**config.mk**
```make
export PLATFORM = asap7
export DESIGN_NAME = reg_bank_seq
export DESIGN_NICKNAME = d
export VERILOG_FILES = /design/src/rtl/reg_bank_seq_pkg.sv /design/src/rtl/reg_bank_seq_alu.sv /design/src/rtl/reg_bank_seq.sv
export SDC_FILE = /design/constraint.sdc
export NUM_CORES = 1
export LEC_CHECK = 0
export BUFFER_PORTS_ARGS = -buffer_cell BUFx2_ASAP7_75t_R
export CAP_MARGIN = 20
export CORE_ASPECT_RATIO = 1.4
export CORE_MARGIN = 0.5
export CORE_UTILIZATION = 30
export CORNER = BC
export CTS_BUF_LIST = BUFx4_ASAP7_75t_R BUFx8_ASAP7_75t_R BUFx16f_ASAP7_75t_R
export DETAILED_ROUTE_END_ITERATION = 10
export SKIP_CTS_REPAIR_TIMING = 1
export SLEW_MARGIN = 10
export SYNTH_ARGS = -nofsm -noshare
export SYNTH_HDL_FRONTEND = slang
export SYNTH_SLANG_ARGS = --single-unit
```
**constraint.sdc**
```tcl
# times in ps, capacitances in fF
create_clock -name clk -period 1260 [get_ports clk]
set_input_delay 126 -clock clk [delete_from_list [all_inputs] [get_ports clk]]
set_output_delay 126 -clock clk [all_outputs]
set_load 2 [all_outputs]
```
**src/rtl/reg_bank_seq_pkg.sv**
```systemverilog
// reg_bank_seq_pkg: op codes, FSM states and op-class helpers shared by the register bank
package reg_bank_seq_pkg;
   localparam logic [3:0] OP_NOP = 4'd0, OP_CLR = 4'd1, OP_LD  = 4'd2, OP_INC = 4'd3, OP_DEC = 4'd4;
   localparam logic [3:0] OP_SHR = 4'd5, OP_SHL = 4'd6, OP_ROR = 4'd7, OP_ROL = 4'd8, OP_ASR = 4'd9;
   typedef enum logic {ST_IDLE, ST_SHIFT} state_t;
   function automatic logic is_shift_op(input logic [3:0] op);
      return op >= OP_SHR && op <= OP_ASR;
   endfunction
   function automatic logic is_write_op(input logic [3:0] op);
      return op != OP_NOP && op <= OP_DEC;
   endfunction
endpackage

```
**src/rtl/reg_bank_seq_alu.sv**
```systemverilog
// reg_bank_seq_alu: combinational next-value/carry unit for single-cycle ops and 1-bit shift steps
// ports: i_op op code, i_val current value, i_din load data, i_ir/i_il serial fill bits,
//        o_val next value, o_c carry/borrow/bit shifted out
module reg_bank_seq_alu
   import reg_bank_seq_pkg::*;
#(
   parameter int DATA_WIDTH = 16,
   parameter int SATURATE   = 0
) (
   input  logic [3:0]            i_op,
   input  logic [DATA_WIDTH-1:0] i_val,
   input  logic [DATA_WIDTH-1:0] i_din,
   input  logic                  i_ir,
   input  logic                  i_il,
   output logic [DATA_WIDTH-1:0] o_val,
   output logic                  o_c
);
   localparam int W = DATA_WIDTH;
   logic w_max, w_min;
   assign w_max = &i_val;
   assign w_min = ~|i_val;
   always_comb begin
      o_val = i_val;
      o_c   = 1'b0;
      case (i_op)
         OP_CLR: o_val = '0;
         OP_LD:  o_val = i_din;
         OP_INC: begin o_val = (SATURATE != 0 && w_max) ? i_val : i_val + 1'b1; o_c = w_max; end
         OP_DEC: begin o_val = (SATURATE != 0 && w_min) ? i_val : i_val - 1'b1; o_c = w_min; end
         OP_SHR: begin o_val = {i_ir, i_val[W-1:1]};         o_c = i_val[0];   end
         OP_SHL: begin o_val = {i_val[W-2:0], i_il};         o_c = i_val[W-1]; end
         OP_ROR: begin o_val = {i_val[0], i_val[W-1:1]};     o_c = i_val[0];   end
         OP_ROL: begin o_val = {i_val[W-2:0], i_val[W-1]};   o_c = i_val[W-1]; end
         OP_ASR: begin o_val = {i_val[W-1], i_val[W-1:1]};   o_c = i_val[0];   end
         default: ;
      endcase
   end
endmodule

```
**src/rtl/reg_bank_seq.sv**
```systemverilog
// reg_bank_seq: register bank with addressed op port, multi-cycle shifts, two read ports, z/c flags
// ports: clk/rst sync active-high; op_valid/op_ready handshake; op/addr/din/amt/ir/il op fields;
//        rd_addr_a/b -> rd_data_a/b combinational reads; done completion pulse; flag_z/flag_c status
module reg_bank_seq
   import reg_bank_seq_pkg::*;
#(
   parameter int DATA_WIDTH = 16,
   parameter int NUM_REGS   = 4,
   parameter int SATURATE   = 0,
   localparam int ADDR_W    = $clog2(NUM_REGS),
   localparam int AMT_W     = $clog2(DATA_WIDTH)
) (
   input  logic                  clk,
   input  logic                  rst,
   input  logic                  op_valid,
   output logic                  op_ready,
   input  logic [3:0]            op,
   input  logic [ADDR_W-1:0]     addr,
   input  logic [DATA_WIDTH-1:0] din,
   input  logic [AMT_W-1:0]      amt,
   input  logic                  ir,
   input  logic                  il,
   input  logic [ADDR_W-1:0]     rd_addr_a,
   input  logic [ADDR_W-1:0]     rd_addr_b,
   output logic [DATA_WIDTH-1:0] rd_data_a,
   output logic [DATA_WIDTH-1:0] rd_data_b,
   output logic                  done,
   output logic                  flag_z,
   output logic                  flag_c
);
   state_t                r_state;
   logic [DATA_WIDTH-1:0] r_regs [NUM_REGS];
   logic [AMT_W-1:0]      r_cnt;
   logic [3:0]            r_op;
   logic [ADDR_W-1:0]     r_addr;
   logic                  r_ir, r_il, r_done, r_z, r_c;
   logic                  w_shift, w_in_range, w_c, w_last;
   logic [3:0]            w_op;
   logic [ADDR_W-1:0]     w_addr;
   logic [DATA_WIDTH-1:0] w_cur, w_nxt;
   // during SHIFT the ALU works on the latched op/register, otherwise on the live request
   assign w_shift    = r_state == ST_SHIFT;
   assign w_op       = w_shift ? r_op : op;
   assign w_addr     = w_shift ? r_addr : addr;
   assign w_in_range = int'(w_addr) < NUM_REGS;
   assign w_cur      = w_in_range ? r_regs[w_addr] : '0;
   assign w_last     = r_cnt == AMT_W'(1);
   reg_bank_seq_alu #(.DATA_WIDTH(DATA_WIDTH), .SATURATE(SATURATE)) u_alu (
      .i_op  (w_op),
      .i_val (w_cur),
      .i_din (din),
      .i_ir  (w_shift ? r_ir : ir),
      .i_il  (w_shift ? r_il : il),
      .o_val (w_nxt),
      .o_c   (w_c)
   );
   assign op_ready  = !w_shift && !rst;
   assign rd_data_a = int'(rd_addr_a) < NUM_REGS ? r_regs[rd_addr_a] : '0;
   assign rd_data_b = int'(rd_addr_b) < NUM_REGS ? r_regs[rd_addr_b] : '0;
   assign done      = r_done;
   assign flag_z    = r_z;
   assign flag_c    = r_c;
   always_ff @(posedge clk) begin
      if (rst) begin
         for (int i = 0; i < NUM_REGS; i++) r_regs[i] <= '0;
         r_state <= ST_IDLE;
         r_cnt   <= '0;
         r_op    <= OP_NOP;
         r_addr  <= '0;
         r_ir    <= 1'b0;
         r_il    <= 1'b0;
         r_done  <= 1'b0;
         r_z     <= 1'b0;
         r_c     <= 1'b0;
      end else if (w_shift) begin
         r_regs[r_addr] <= w_nxt;
         r_cnt          <= r_cnt - 1'b1;
         r_done         <= w_last;
         if (w_last) begin
            r_state <= ST_IDLE;
            r_z     <= w_nxt == '0;
            r_c     <= w_c;
         end
      end else begin
         // a zero-length or out-of-range shift completes immediately like a NOP
         r_done <= op_valid && !(is_shift_op(op) && amt != '0 && w_in_range);
         if (op_valid && w_in_range) begin
            if (is_shift_op(op) && amt != '0) begin
               r_state <= ST_SHIFT;
               r_cnt   <= amt;
               r_op    <= op;
               r_addr  <= addr;
               r_ir    <= ir;
               r_il    <= il;
            end else if (is_write_op(op)) begin
               r_regs[addr] <= w_nxt;
               r_z          <= w_nxt == '0;
               r_c          <= w_c;
            end
         end
      end
   end
endmodule

```
## Word level (Yosys, flattened, before mapping)

Memory sizes are Yosys's and may differ from the RTL's.
Cells that the tools add are included.

- Magnitude comparators: 3
- Bitwise gates (word level): 1
- Reductions and logical operators: 24
- $mul: 0
- Add/subtract/negate cells: 3
- Shift operators: 0
- Mux-type cells: 41
- Divide/modulo/power cells: 0
- Equality and inequality tests: 12

Operators by type and width:

| kind | number |
|---|---|
| $pmux 16 s9 | 1 |
| $reduce_or 16->1 | 3 |
| $mux 16 | 2 |
| $mux 1 | 30 |
| $add 16x1->16 const B | 1 |
| $eq 4x3->1 const B | 4 |
| $logic_not 16->1 | 1 |
| $mux 4 | 4 |
| $reduce_and 16->1 | 1 |
| $sub 16x1->16 const B | 1 |
| $eq 4x1->1 const B | 2 |
| $eq 4x2->1 const B | 2 |
| $eq 4x4->1 const B | 2 |
| $reduce_bool 4->1 | 2 |
| $mux 2 | 3 |
| $reduce_bool 2->1 | 3 |
| $logic_and 1x1->1 | 5 |
| $ge 4x3->1 const B | 1 |
| $le 4x3->1 const B | 1 |
| $le 4x4->1 const B | 1 |
| $logic_not 1->1 | 4 |
| $pmux 1 s4 | 1 |
| $reduce_and 4->1 | 1 |
| $sub 4x1->4 const B | 1 |
| other kinds (7) | 7 |

- Bits of input ports: 35
- Memories kept: 1
- RAM bits: 64
- Register bits: 16
- Bits in read-only memories: 0
- Word-level logic and storage cells: 94
- Bits in latches: 0
- Output and inout port bits: 36

Memory list:

| memory | depth | bits a word | rd ports | clocked after memory_dff | write ports | line | text |
|---|---|---|---|---|---|---|---|
| r_regs | 4 | 16 | 3 | 0 | 4 | reg_bank_seq.sv:32 | `logic [DATA_WIDTH-1:0] r_regs [NUM_REGS];` |

## Longest topological paths before layout

Gate-level depths: netlist (run 1).

- Depth after elaboration: 10
- Mapped depth: 20

## By module

A second synthesis (run 1) with hierarchy kept.

- Cells, all modules: 885
- Area, all modules: 106.667 µm²

By module, submodules not included:

| module | area an instance (µm²) | instances | cells an instance |
|---|---|---|---|
| reg_bank_seq | 80.234 | 1 | 646 |
| reg_bank_seq_alu | 26.434 | 1 | 239 |

## Worst setup path before layout (run 1)

Ideal clock, no wire load.

- Path kind: input port to flip-flop
- Start: input port op[2]
- End: register r_z, in the netlist flag_z
- Arrival: 480.8 ps
- Required time: 1,245.0 ps
- Setup time: 15.0 ps
- Path buffers: 3
- Slack: 764.1 ps
- Stages: 19
- Cells stage by stage: INVx1 -> AND2x2 -> OR2x2 -> BUFx2 -> OR4x1 -> INVx2 -> BUFx6f -> BUFx2 -> FAx1 -> INVx1 -> AND3x1 -> AOI21x1 -> AO32x1 -> AND3x1 -> AND4x1 -> AND4x1 -> AND5x1 -> AND3x1 -> OA21x2

- Longest elaborated chain between the ends: 8
- Elaborated cells on any way between the ends: 27
- Classes of those cells: order compare (3); eq/ne (10); mux (7); reduce/logical (7)

Ends and longest elaborated chain:

| what | line | text |
|---|---|---|
| start, declared | reg_bank_seq.sv:17 | `input logic [3:0] op,` |
| $mux 4 | reg_bank_seq.sv:43 | `assign w_op = w_shift ? r_op : op;` |
| $eq 4x4->1 (tied with other cells) | reg_bank_seq_alu.sv:25 | `case (i_op)` |
| $pmux 16 s9 | reg_bank_seq_alu.sv:25 |  |
| $logic_not 16->1 | reg_bank_seq.sv:81, reg_bank_seq.sv:97 |  |
| $mux 1 | reg_bank_seq.sv:95 | `end else if (is_write_op(op)) begin` |
| $mux 1 | reg_bank_seq.sv:88 | `if (is_shift_op(op) && amt != '0) begin` |
| $mux 1 | reg_bank_seq.sv:87 | `if (op_valid && w_in_range) begin` |
| $mux 1 | reg_bank_seq.sv:75 | `end else if (w_shift) begin` |
| end signal, assigned | reg_bank_seq.sv:73 | `r_z <= 1'b0;` |
| end signal, assigned | reg_bank_seq.sv:81 | `r_z <= w_nxt == '0;` |
| end signal, assigned | reg_bank_seq.sv:97 | `r_z <= w_nxt == '0;` |
| end, declared | reg_bank_seq.sv:36 | `logic r_ir, r_il, r_done, r_z, r_c;` |

Parallel ways exist; a longest one is shown, timed or not. The select of a mux whose other input is x is not followed.
A chain may end at the register's enable or synchronous reset.

## Final worst setup path (run 1)

- Start: register r_state
- End: register r_z, in the netlist flag_z

- Longest elaborated chain between the ends: 9
- Elaborated cells on any way between the ends: 28
- Classes of those cells: add/sub (2); eq/ne (11); mux (10); reduce/logical (4); memory (1)

Ends and longest elaborated chain:

| what | line | text |
|---|---|---|
| start, declared | reg_bank_seq.sv:31 | `state_t r_state;` |
| start signal, assigned | reg_bank_seq.sv:66 | `r_state <= ST_IDLE;` |
| start signal, assigned | reg_bank_seq.sv:80 | `r_state <= ST_IDLE;` |
| start signal, assigned | reg_bank_seq.sv:89 | `r_state <= ST_SHIFT;` |
| $mux 2 | reg_bank_seq.sv:44 | `assign w_addr = w_shift ? r_addr : addr;` |
| $mem_v2 4x16 | - |  |
| $sub 16x1->16 or $add 16x1->16 (tied branches) | reg_bank_seq_alu.sv:29, reg_bank_seq_alu.sv:28 |  |
| $pmux 16 s9 | reg_bank_seq_alu.sv:25 |  |
| $logic_not 16->1 | reg_bank_seq.sv:81, reg_bank_seq.sv:97 |  |
| $mux 1 | reg_bank_seq.sv:95 |  |
| $mux 1 | reg_bank_seq.sv:88 |  |
| $mux 1 | reg_bank_seq.sv:87 |  |
| $mux 1 | reg_bank_seq.sv:75 |  |

Parallel ways exist; a longest one is shown, timed or not. The select of a mux whose other input is x is not followed.

==> results.cfg, run 1 <==
[timing]
slew_headroom = 0.275
finClkSkew_ps = 3.01
fin_crit_ps = 616
setup_viol = 0
finalSetupTns_ps = 0
tightest_slew_ps = 232
post-route-period-util = 0.489
finalWorstSetupSlack_ps = 644
fmax_mhz = 1620
hold_viol = 0
rsz0062_at_grt = no
slew_violations = 0

[place]
dp_slack_ps = 636
gp_congestion = 0.599
port_buffers = 70
post_dp_cell_area_sq_um = 113
post-dp-hpwl_um = 2290

[setup_path]
crit_fanout = 31
reg2reg_slack_ps = 644
r2r_cells = 15
crit_family = simple AND/OR/NAND/NOR gates
r2r-start = r_state$_SDFF_PP0_
slowest_delay_ps = 112
start_kind = flip-flop
critPathCaptureType = flip-flop
arrival_ps = 653
r2r-end = flag_z$_SDFFE_PP0P_
cp_cell_sequence = NAND2x1 -> NAND2x1 -> AO221x1 -> NAND2x1 -> FAx1 -> INVx1 -> AND3x1 -> AOI21x1 -> AO32x1 -> AND3x1 -> AND4x1 -> AND4x1 -> AND5x1 -> AND3x1 -> OA21x2
path_buf_inv = 1
slowest_stage = NAND2x1
cp.required_ps = 1297
crit_type = reg2reg

[drt]
viasPerCell = 8.17
vias = 9423
firstDrtPassIters = 4
drtIter0Drc = 312
routedWlPerCell_um = 2.59
antenna_left = 0
drt_drc_violations_left = 0
totalWireLength_um = 2990

[power_and_ir_drop]
power.density_nw_per_um2 = 3080
p_total_mw = 0.356
ir_drop_v = 0.00100
leakage_nw = 74.0

[grt]
grt_pass1_vias = 8370
grt_pass1_wl_um = 4520
grt_max_degree = 65
grt_remaining_overflow = 0
groute.usage.overall = 0.0885

[synth]
synthCells = 968
synth.distinct_cells = 43
synthFlopType = DFFHQNx1
netlist_area_sq_um = 109
synth-warning-count = 1
syn_avg_cell_area_sq_um = 0.112
ys_seq_area_frac = 0.215
yosys_register_bits = 80
synth_nets = 1004
synthArstFlopShare = 0

[cts]
clkTransAtPathRegs_ps = 15
root_buffer = BUFx8
cts_buffer_depth = 2
clock_latency_ps = 43
tritoncts = done
clock_sinks = 80
cts_buffers = 9
cts.htree.levels = 3

[min_path]
holdPathStages = 2
hold_class = reg2reg
holdPathEnd = r_regs[0][3]$_SDFFCE_PN0P_
min-delay-start = r_regs[0][3]$_SDFFCE_PN0P_

[floorplanning]
die_h_um = 23.5
core_area_sq_um = 358
dieArea_sq_um = 401
ios = 71
die_x_um = 17.1
start_util = 0.303
std_cell_rows = 83

[final_layout]
fin_util = 0.323
num_antenna_cells = 0
area_growth_pct = 6.58
drive_gt1_frac = 0.287
finalNetCount = 1019
final_cell_area_sq_um = 116

[run]
maxCapViolCount = 0

[outcome]
run_status = finished, final reports clean
worst register-to-register path, stage delays in order (launching register included):
cell,delay [ps]
DFFHQNx1,97
NAND2x1,117
NAND2x1,62
AO221x1,42
NAND2x1,32
FAx1,75
INVx1,10
AND3x1,14
AOI21x1,9
AO32x1,24
AND3x1,21
AND4x1,24
AND4x1,22
AND5x1,30
AND3x1,18
OA21x2,15
flip-flops by register name, indices dropped and copies added (netlist names):
register,flops
done,1
flag_c,1
flag_z,1
r_addr,2
r_cnt,4
r_il,1
r_ir,1
r_op,4
r_regs,64
r_state,1
per-stage QoR:
step | hold slack, ps | instances
finish | 43.7 | 1154
global route | 44.3 | 1154
CTS | 43.3 | 1154
detailed placement | 42.7 | 1138
global placement | 42.6 | 1138
floorplan | 41.8 | 968
report_power, final:
part | internal (mW) | switching (mW)
combinational | 0.0698 | 0.0873
clock | 0.0454 | 0.0391
sequential | 0.106 | 0.00799
placed cells by master, fill, tap and decap left out, types with 5 or more instances in the layout:
cell and count:
AO22x1 6, BUFx2 70, OA211x2 55, AOI21x1 18, AO221x1 29, OR3x1 54
BUFx8 10, OAI21x1 52, DFFHQNx1 80, AND3x1 58, OR2x2 19, NAND2x1 93
OR5x1 6, AO21x1 120, AO32x1 5, NAND3x1 7, NOR2x1 63, INVx1 58
XNOR2x2 5, AND5x1 8, OA21x2 61, AND2x2 37, OR4x1 9, AND4x1 22
cell usage after synthesis (3+ instances only):
| master | number | area share |
|---|---|---|
| AOI221x1 | 3 | 0.0056 |
| OR2x2 | 19 | 0.015 |
| NAND3x1 | 7 | 0.010 |
| AOI21x1 | 18 | 0.019 |
| INVx1 | 58 | 0.023 |
| AND5x1 | 8 | 0.0086 |
| AND4x1 | 22 | 0.021 |
| NOR2x1 | 63 | 0.051 |
| OA211x2 | 55 | 0.059 |
| XNOR2x2 | 5 | 0.0074 |
| OAI22x1 | 3 | 0.0040 |
| AND4x2 | 3 | 0.0032 |
| NAND2x1 | 93 | 0.075 |
| OAI21x1 | 52 | 0.056 |
| OR5x1 | 6 | 0.0064 |
| AND3x1 | 58 | 0.047 |
| DFFHQNx1 | 80 | 0.21 |
| AOI211x1 | 3 | 0.0048 |
| OR3x1 | 54 | 0.044 |
| AOI22x1 | 3 | 0.0040 |
| AND2x2 | 37 | 0.030 |
| OR4x1 | 9 | 0.0085 |
| NOR3x1 | 3 | 0.0044 |
| OA21x2 | 61 | 0.057 |
| AO221x1 | 29 | 0.039 |
| AO22x1 | 6 | 0.0073 |
| AO32x1 | 5 | 0.0054 |
| AO21x1 | 120 | 0.097 |
| BUFx2 | 64 | 0.043 |
how the worst max path moves through the flow:
stage / cells after the start / to / start / slack [ps]
6_report: 15 / flag_z$_SDFFE_PP0P_ / r_state$_SDFF_PP0_ / 644
5_1_grt: 15 / flag_z$_SDFFE_PP0P_ / r_state$_SDFF_PP0_ / 626
4_1_cts: 15 / flag_z$_SDFFE_PP0P_ / r_state$_SDFF_PP0_ / 652
3_5_place_dp: 17 / flag_z$_SDFFE_PP0P_ / addr[1] / 636
3_3_place_gp: 17 / flag_z$_SDFFE_PP0P_ / op[2] / 642
2_1_floorplan: 19 / flag_z$_SDFFE_PP0P_ / op[2] / 764
kinds of logic (layout without fill, tap and decap cells):
group,Yosys count,in the layout,share of synthesized area
AOI/OAI and AO/OA,366,366,0.371
buffers and inverters,130,150,0.0768
DFF,80,80,0.215
adders and majority gates,1,1,0.00188
and+or+nand+nor,386,386,0.328
xor gates and xnor gates,5,5,0.00739
layer usage:
| metal | part of all wire | global-route usage | vias up | wire length, um |
|---|---|---|---|---|
| M1 | - | - | 3569 | - |
| M2 | 0.39 | 0.203 | 5271 | 1150 |
| M3 | 0.52 | 0.187 | 519 | 1550 |
| M4 | 0.072 | 0.0156 | 64 | 216 |
| M5 | 0.023 | 0.0213 | 0 | 68 |
| M6 | 0 | 0 | 0 | 0 |
| M7 | 0 | 0 | - | 0 |
final cells by class:
cell class                      count  area, sq um
Clock buffer                       11         2.07
Clock inverter                      5        0.437
Fill cell                        1769          243
Inverter                           61         2.77
Multi-Input combinational cell    758         76.9
Sequential cell                    80         23.3
Tap cell                          166         4.84
Timing Repair Buffer               73         5.37
Note: power is estimated with default switching activity, not from simulation.
==> inputs of run 2 (changes only) <==
ABC_AREA = 1   (was not set)
clock period = 560 ps   (was 1260 ps; I/O delays follow)
==> results.cfg, run 2 <==
[outcome]
run_status = finished, final reports clean

[timing]
fin_crit_ps = 439
setup_viol = 0
post-route-period-util = 0.783
rsz0062_at_grt = no
finClkSkew_ps = 3.70
hold_viol = 0
fmax_mhz = 2280
tightest_slew_ps = 176
finalSetupTns_ps = 0
finalWorstSetupSlack_ps = 121
slew_violations = 0
slew_headroom = 0.451

[cts]
cts.htree.levels = 3
root_buffer = BUFx8
clkTransAtPathRegs_ps = 14
cts_buffers = 9
clock_latency_ps = 44
tritoncts = done
cts_buffer_depth = 2
clock_sinks = 80

[place]
port_buffers = 70
post_dp_cell_area_sq_um = 125
post-dp-hpwl_um = 2540
gp_congestion = 0.600
dp_slack_ps = 120
place_inst = 1276

[run]
maxCapViolCount = 0

[power_and_ir_drop]
power.share.clock = 0.270
leakage_nw = 75.1
power_frac_comb = 0.380
switching_share = 0.395
p_switching_mw = 0.267
power.density_nw_per_um2 = 5290
intPower_mw = 0.409
power.share.sequential = 0.349
ir_drop_v = 0.00154

[final_layout]
final_cell_area_sq_um = 128
final_cell_mix = AO21x1, INVx1, NAND2x1
largest_reg_flops = 64
stdcell_count = 1292
drive_gt1_frac = 0.165
finalNetCount = 1149
reg_top3 = r_regs: 64 flops, r_cnt: 4 flops, r_op: 4 flops
final_common_cell = AO21x1
num_antenna_cells = 0
area_growth_pct = 6.53
regMostFlops = r_regs
fin_util = 0.323

[drt]
vias = 9777
routedWlPerCell_um = 2.44
firstDrtPassIters = 4
drt_drc_violations_left = 0
drtIter0Drc = 234
viasPerCell = 7.57
totalWireLength_um = 3160
antenna_left = 0

[setup_path]
start_kind = flip-flop
arrival_ps = 473
crit_fanout = 25
cp.required_ps = 595
crit_type = reg2reg
critPathCaptureType = flip-flop

[synth]
synth-warning-count = 1
synthFlopType = DFFHQNx1
synth_top_area_cell = DFFHQNx1
synthArstFlopShare = 0
synth_nets = 1117
synthCells = 1081
yosys_register_bits = 80
syn_avg_cell_area_sq_um = 0.111
synth.distinct_cells = 41
yosys-top-cells-area = DFFHQNx1, AO21x1, AOI21x1
ys_seq_area_frac = 0.194
synth_common_cells = AO21x1, INVx1, NAND2x1
netlist_area_sq_um = 120
synth.top_cell.area_share = 0.194
synth_most_common_cell = AO21x1

[floorplanning]
dieArea_sq_um = 442
start_util = 0.303
die_h_um = 24.7
core_area_sq_um = 396
std_cell_rows = 87
ios = 71
die_x_um = 17.9

[grt]
use_m3 = 0.191
m4_usage = 0.0113
grt_max_degree = 34
grt_remaining_overflow = 0
grt-busiest-layer = M2
groute.usage.overall = 0.0862
grt_pass1_vias = 8733
gr-usage-m2 = 0.193
grt_pass1_wl_um = 4820

[min_path]
hold_class = in2reg
==> run 2: cell count changes after synthesis, moves of 34 or more <==
cell     before  now
INVx1        58  128
OA21x2       61   17
AND3x1       58   13
OAI21x1      52  101
OR3x1        54    1
AO21x1      120  178
OA211x2      55    4
NAND2x1      93  127
AOI21x1      18  105
==> run 2: cells by family after synthesis <==
| logic type | Yosys count | share of synthesized area |
|---|---|---|
| AOI/OAI and AO/OA | 479 | 0.435 |
| xor gates and xnor gates | 5 | 0.00693 |
| adders and majority gates | 1 | 0.00170 |
| buffers and inverters | 193 | 0.0962 |
| DFF | 80 | 0.194 |
| and+or+nand+nor | 323 | 0.266 |
==> run 2: power by group through the flow <==
stage	Sequential (mW)	Combinational [mW]	Clock (mW)
global route	0.237	0.268	0.190
CTS	0.236	0.257	0.184
finish	0.236	0.257	0.183
floorplan	0.242	0.223	0
detailed placement	0.243	0.257	0
global placement	0.243	0.256	0
==> run 2: area by class of cell <==
| cell class | count | area [sq um] |
|---|---|---|
| Fill cell | 1951 | 268 |
| Multi-Input combinational cell | 808 | 85.1 |
| Sequential cell | 80 | 23.3 |
| Inverter | 135 | 6.04 |
| Timing Repair Buffer | 79 | 5.89 |
| Tap cell | 174 | 5.07 |
| Clock buffer | 10 | 1.90 |
| Clock inverter | 6 | 0.481 |
==> run 2: worst max-delay path: stages, from the launching register on <==
cell and delay, ps:
DFFHQNx1 45, BUFx3 40, NAND2x1 24, INVx1 14
NOR2x2 17, NAND2x2 11, NOR2x2 45, FAx1 42
INVx1 26, OAI21x1 13, OAI21x1 17, AOI21x1 19
OAI21x1 15, XOR2x1 18, AOI21x1 10, OR3x2 35
NOR2x1 9, AO21x2 16
==> run 2: layer usage <==
metal / vias up / wire (um)
M5: 0 / 62
M2: 5401 / 1190
M4: 57 / 217
M7: - / 0
M3: 545 / 1690
M1: 3774 / -
M6: 0 / 0
==> run 2: per-stage QoR <==
stage / hold slack (ps) / power, mW
floorplan: 38.5 / 0.466
global placement: 40.1 / 0.499
detailed placement: 41.0 / 0.500
CTS: 32.5 / 0.677
global route: 30.6 / 0.694
finish: 33.4 / 0.677
==> run 2: worst paths after layout <==
check,start,end,slack (ps),cells past startpoint
worst min register to register,r_regs[0][4]$_SDFFCE_PN0P_,r_regs[0][4]$_SDFFCE_PN0P_,42,1
worst max register to register,r_state$_SDFF_PP0_,r_regs[3][12]$_DFFE_PP_,121,17
worst max-delay path,r_state$_SDFF_PP0_,r_regs[3][12]$_DFFE_PP_,121,17
worst min-delay path,il,r_il$_SDFFE_PP0P_,33,2
==> inputs of run 3 (changes only) <==
ABC_AREA = 0   (was 1)
clock period = 460 ps   (was 560 ps; I/O delays follow)
==> results.cfg, run 3 (synthesis gave the netlist of run 1 again) <==
[outcome]
run_status = finished, final reports clean

[setup_path]
reg2reg_slack_ps = 42
path_buf_inv = 3
path_common_cell = AND3x1
r2r-end = flag_z$_SDFFE_PP0P_
slowest_stage = DFFHQNx1
start_kind = flip-flop
crit_type = reg2reg
r2r-start = r_state$_SDFF_PP0_
crit_fanout = 21
critPathCaptureType = flip-flop
cp.required_ps = 498
arrival_ps = 456
cp_cell_sequence = BUFx6f -> AND2x2 -> OR2x2 -> OR4x1 -> INVx2 -> FAx1 -> INVx1 -> AND3x1 -> AOI21x1 -> AO32x1 -> AND3x1 -> AND4x1 -> AND4x1 -> AND5x1 -> AND3x1 -> OA21x2
slowest_delay_ps = 56
crit_family = simple AND/OR/NAND/NOR gates
r2r_cells = 16

[timing]
hold_viol = 0
slew_headroom = 0.384
setup_viol = 0
tightest_slew_ps = 197
slew_violations = 0
finalSetupTns_ps = 0
post-route-period-util = 0.908
finClkSkew_ps = 4.59
fin_crit_ps = 418
fmax_mhz = 2390
finalWorstSetupSlack_ps = 42.1
rsz0062_at_grt = no

[power_and_ir_drop]
power.density_nw_per_um2 = 8310
ir_drop_v = 0.00230
leakage_nw = 75.2

[grt]
grt_pass1_wl_um = 4600
grt_remaining_overflow = 0
grt_pass1_vias = 8503
groute.usage.overall = 0.0901
grt_max_degree = 65

[cts]
clock_sinks = 80
cts_buffers = 9
cts_buffer_depth = 2
cts.htree.levels = 3
clkTransAtPathRegs_ps = 18
root_buffer = BUFx8
tritoncts = done
clock_latency_ps = 45

[drt]
drt-m2-wl_um = 1160
viasPerCell = 8.30
totalWireLength_um = 3060
top_layer = M6
antenna_left = 0
drt_drc_violations_left = 0
vias = 9688
wl_m3_um = 1540
wl_m4_um = 276
firstDrtPassIters = 4
drtIter0Drc = 337
routedWlPerCell_um = 2.62

[final_layout]
num_antenna_cells = 0
regMostFlops = r_regs
largest_reg_flops = 64
multiInputGateArea_sq_um = 76.9
final_cell_mix = AO21x1, NAND2x1, DFFHQNx1
seqCellArea_sq_um = 23.3
reg_top3 = r_regs: 64 flops, r_cnt: 4 flops, r_op: 4 flops
area_growth_pct = 7.82
drive_gt1_frac = 0.297
finalNetCount = 1032
final_common_cell = AO21x1
final.fill_count = 1800

[min_path]
holdPathStages = 2
holdPathEnd = r_addr[0]$_SDFFE_PP0P_
min-delay-start = addr[0]
hold_class = in2reg

[place]
post-dp-hpwl_um = 2300
gp_congestion = 0.609
port_buffers = 70
dp_slack_ps = 42.5

[floorplanning]
die_h_um = 23.5
ios = 71
core_area_sq_um = 358
start_util = 0.303
die_x_um = 17.1
dieArea_sq_um = 401
std_cell_rows = 83

[run]
maxCapViolCount = 0
==> run 3: cell types whose count changed in the layout (fill, tap and decap cells not counted), sizes merged, moves of 24 or more <==
cell   before  now
AO21      181  120
OA21       17   61
AND3       13   58
AO221       5   29
INV       141   66
NAND2     142   94
AO32       29    5
NOR2      102   63
AOI21     105   18
OAI21     101   52
OR3         2   56
OA211       4   55
==> run 3: worst max path at each step <==
stage	from	endpoint	slack, ps	cells after the start
global route	r_state$_SDFF_PP0_	r_regs[3][9]$_DFFE_PP_	30	14
floorplan	r_state$_SDFF_PP0_	flag_z$_SDFFE_PP0P_	35	20
detailed placement	r_state$_SDFF_PP0_	flag_z$_SDFFE_PP0P_	43	16
global placement	r_state$_SDFF_PP0_	flag_z$_SDFFE_PP0P_	44	16
finish	r_state$_SDFF_PP0_	flag_z$_SDFFE_PP0P_	42	16
CTS	r_state$_SDFF_PP0_	flag_z$_SDFFE_PP0P_	47	16
==> run 3: worst reg2reg max path, stage by stage, from the launching register on <==
cell and delay (ps):
DFFHQNx1 56, BUFx6f 28, AND2x2 26, OR2x2 25, OR4x1 32, INVx2 24
FAx1 38, INVx1 8, AND3x1 13, AOI21x1 9, AO32x1 23, AND3x1 21
AND4x1 23, AND4x1 22, AND5x1 30, AND3x1 18, OA21x2 15
==> run 3: power by group <==
| group | internal, mW | total [mW] | switching (mW) |
|---|---|---|---|
| clock network | 0.109 | 0.225 | 0.115 |
| logic | 0.193 | 0.438 | 0.244 |
| registers | 0.291 | 0.311 | 0.0201 |
| total | 0.593 | 0.973 | 0.380 |
==> run 3: layout make-up <==
type,instances,area share
inverters,61,0.0237
clock buffers,10,0.0149
clock inverters,6,0.00723
flip-flops and latches,80,0.199
well taps,166,0.0414
multi-input cells,758,0.657
repair buffers,86,0.0566
==> run 3: metal layers <==
metal,vias to the layer above,GRT usage
M1,3595,-
M2,5341,0.210
M3,655,0.188
M4,93,0.0170
M5,4,0.0207
M6,0,0
M7,-,0
==> run 3: stage by stage <==
| step | hold slack [ps] | cells | utilization | area [sq um] | power (mW) |
|---|---|---|---|---|---|
| 6_report | 21.0 | 1167 | 0.327 | 117 | 0.973 |
| 3_5_place_dp | 42.8 | 1151 | 0.319 | 114 | 0.752 |
| 2_1_floorplan | 41.8 | 968 | - | 109 | 0.688 |
| 3_3_place_gp | 42.7 | 1151 | 0.319 | 114 | 0.751 |
| 4_1_cts | 22.8 | 1167 | 0.327 | 117 | 0.972 |
| 5_1_grt | 20.5 | 1167 | 0.327 | 117 | 0.999 |
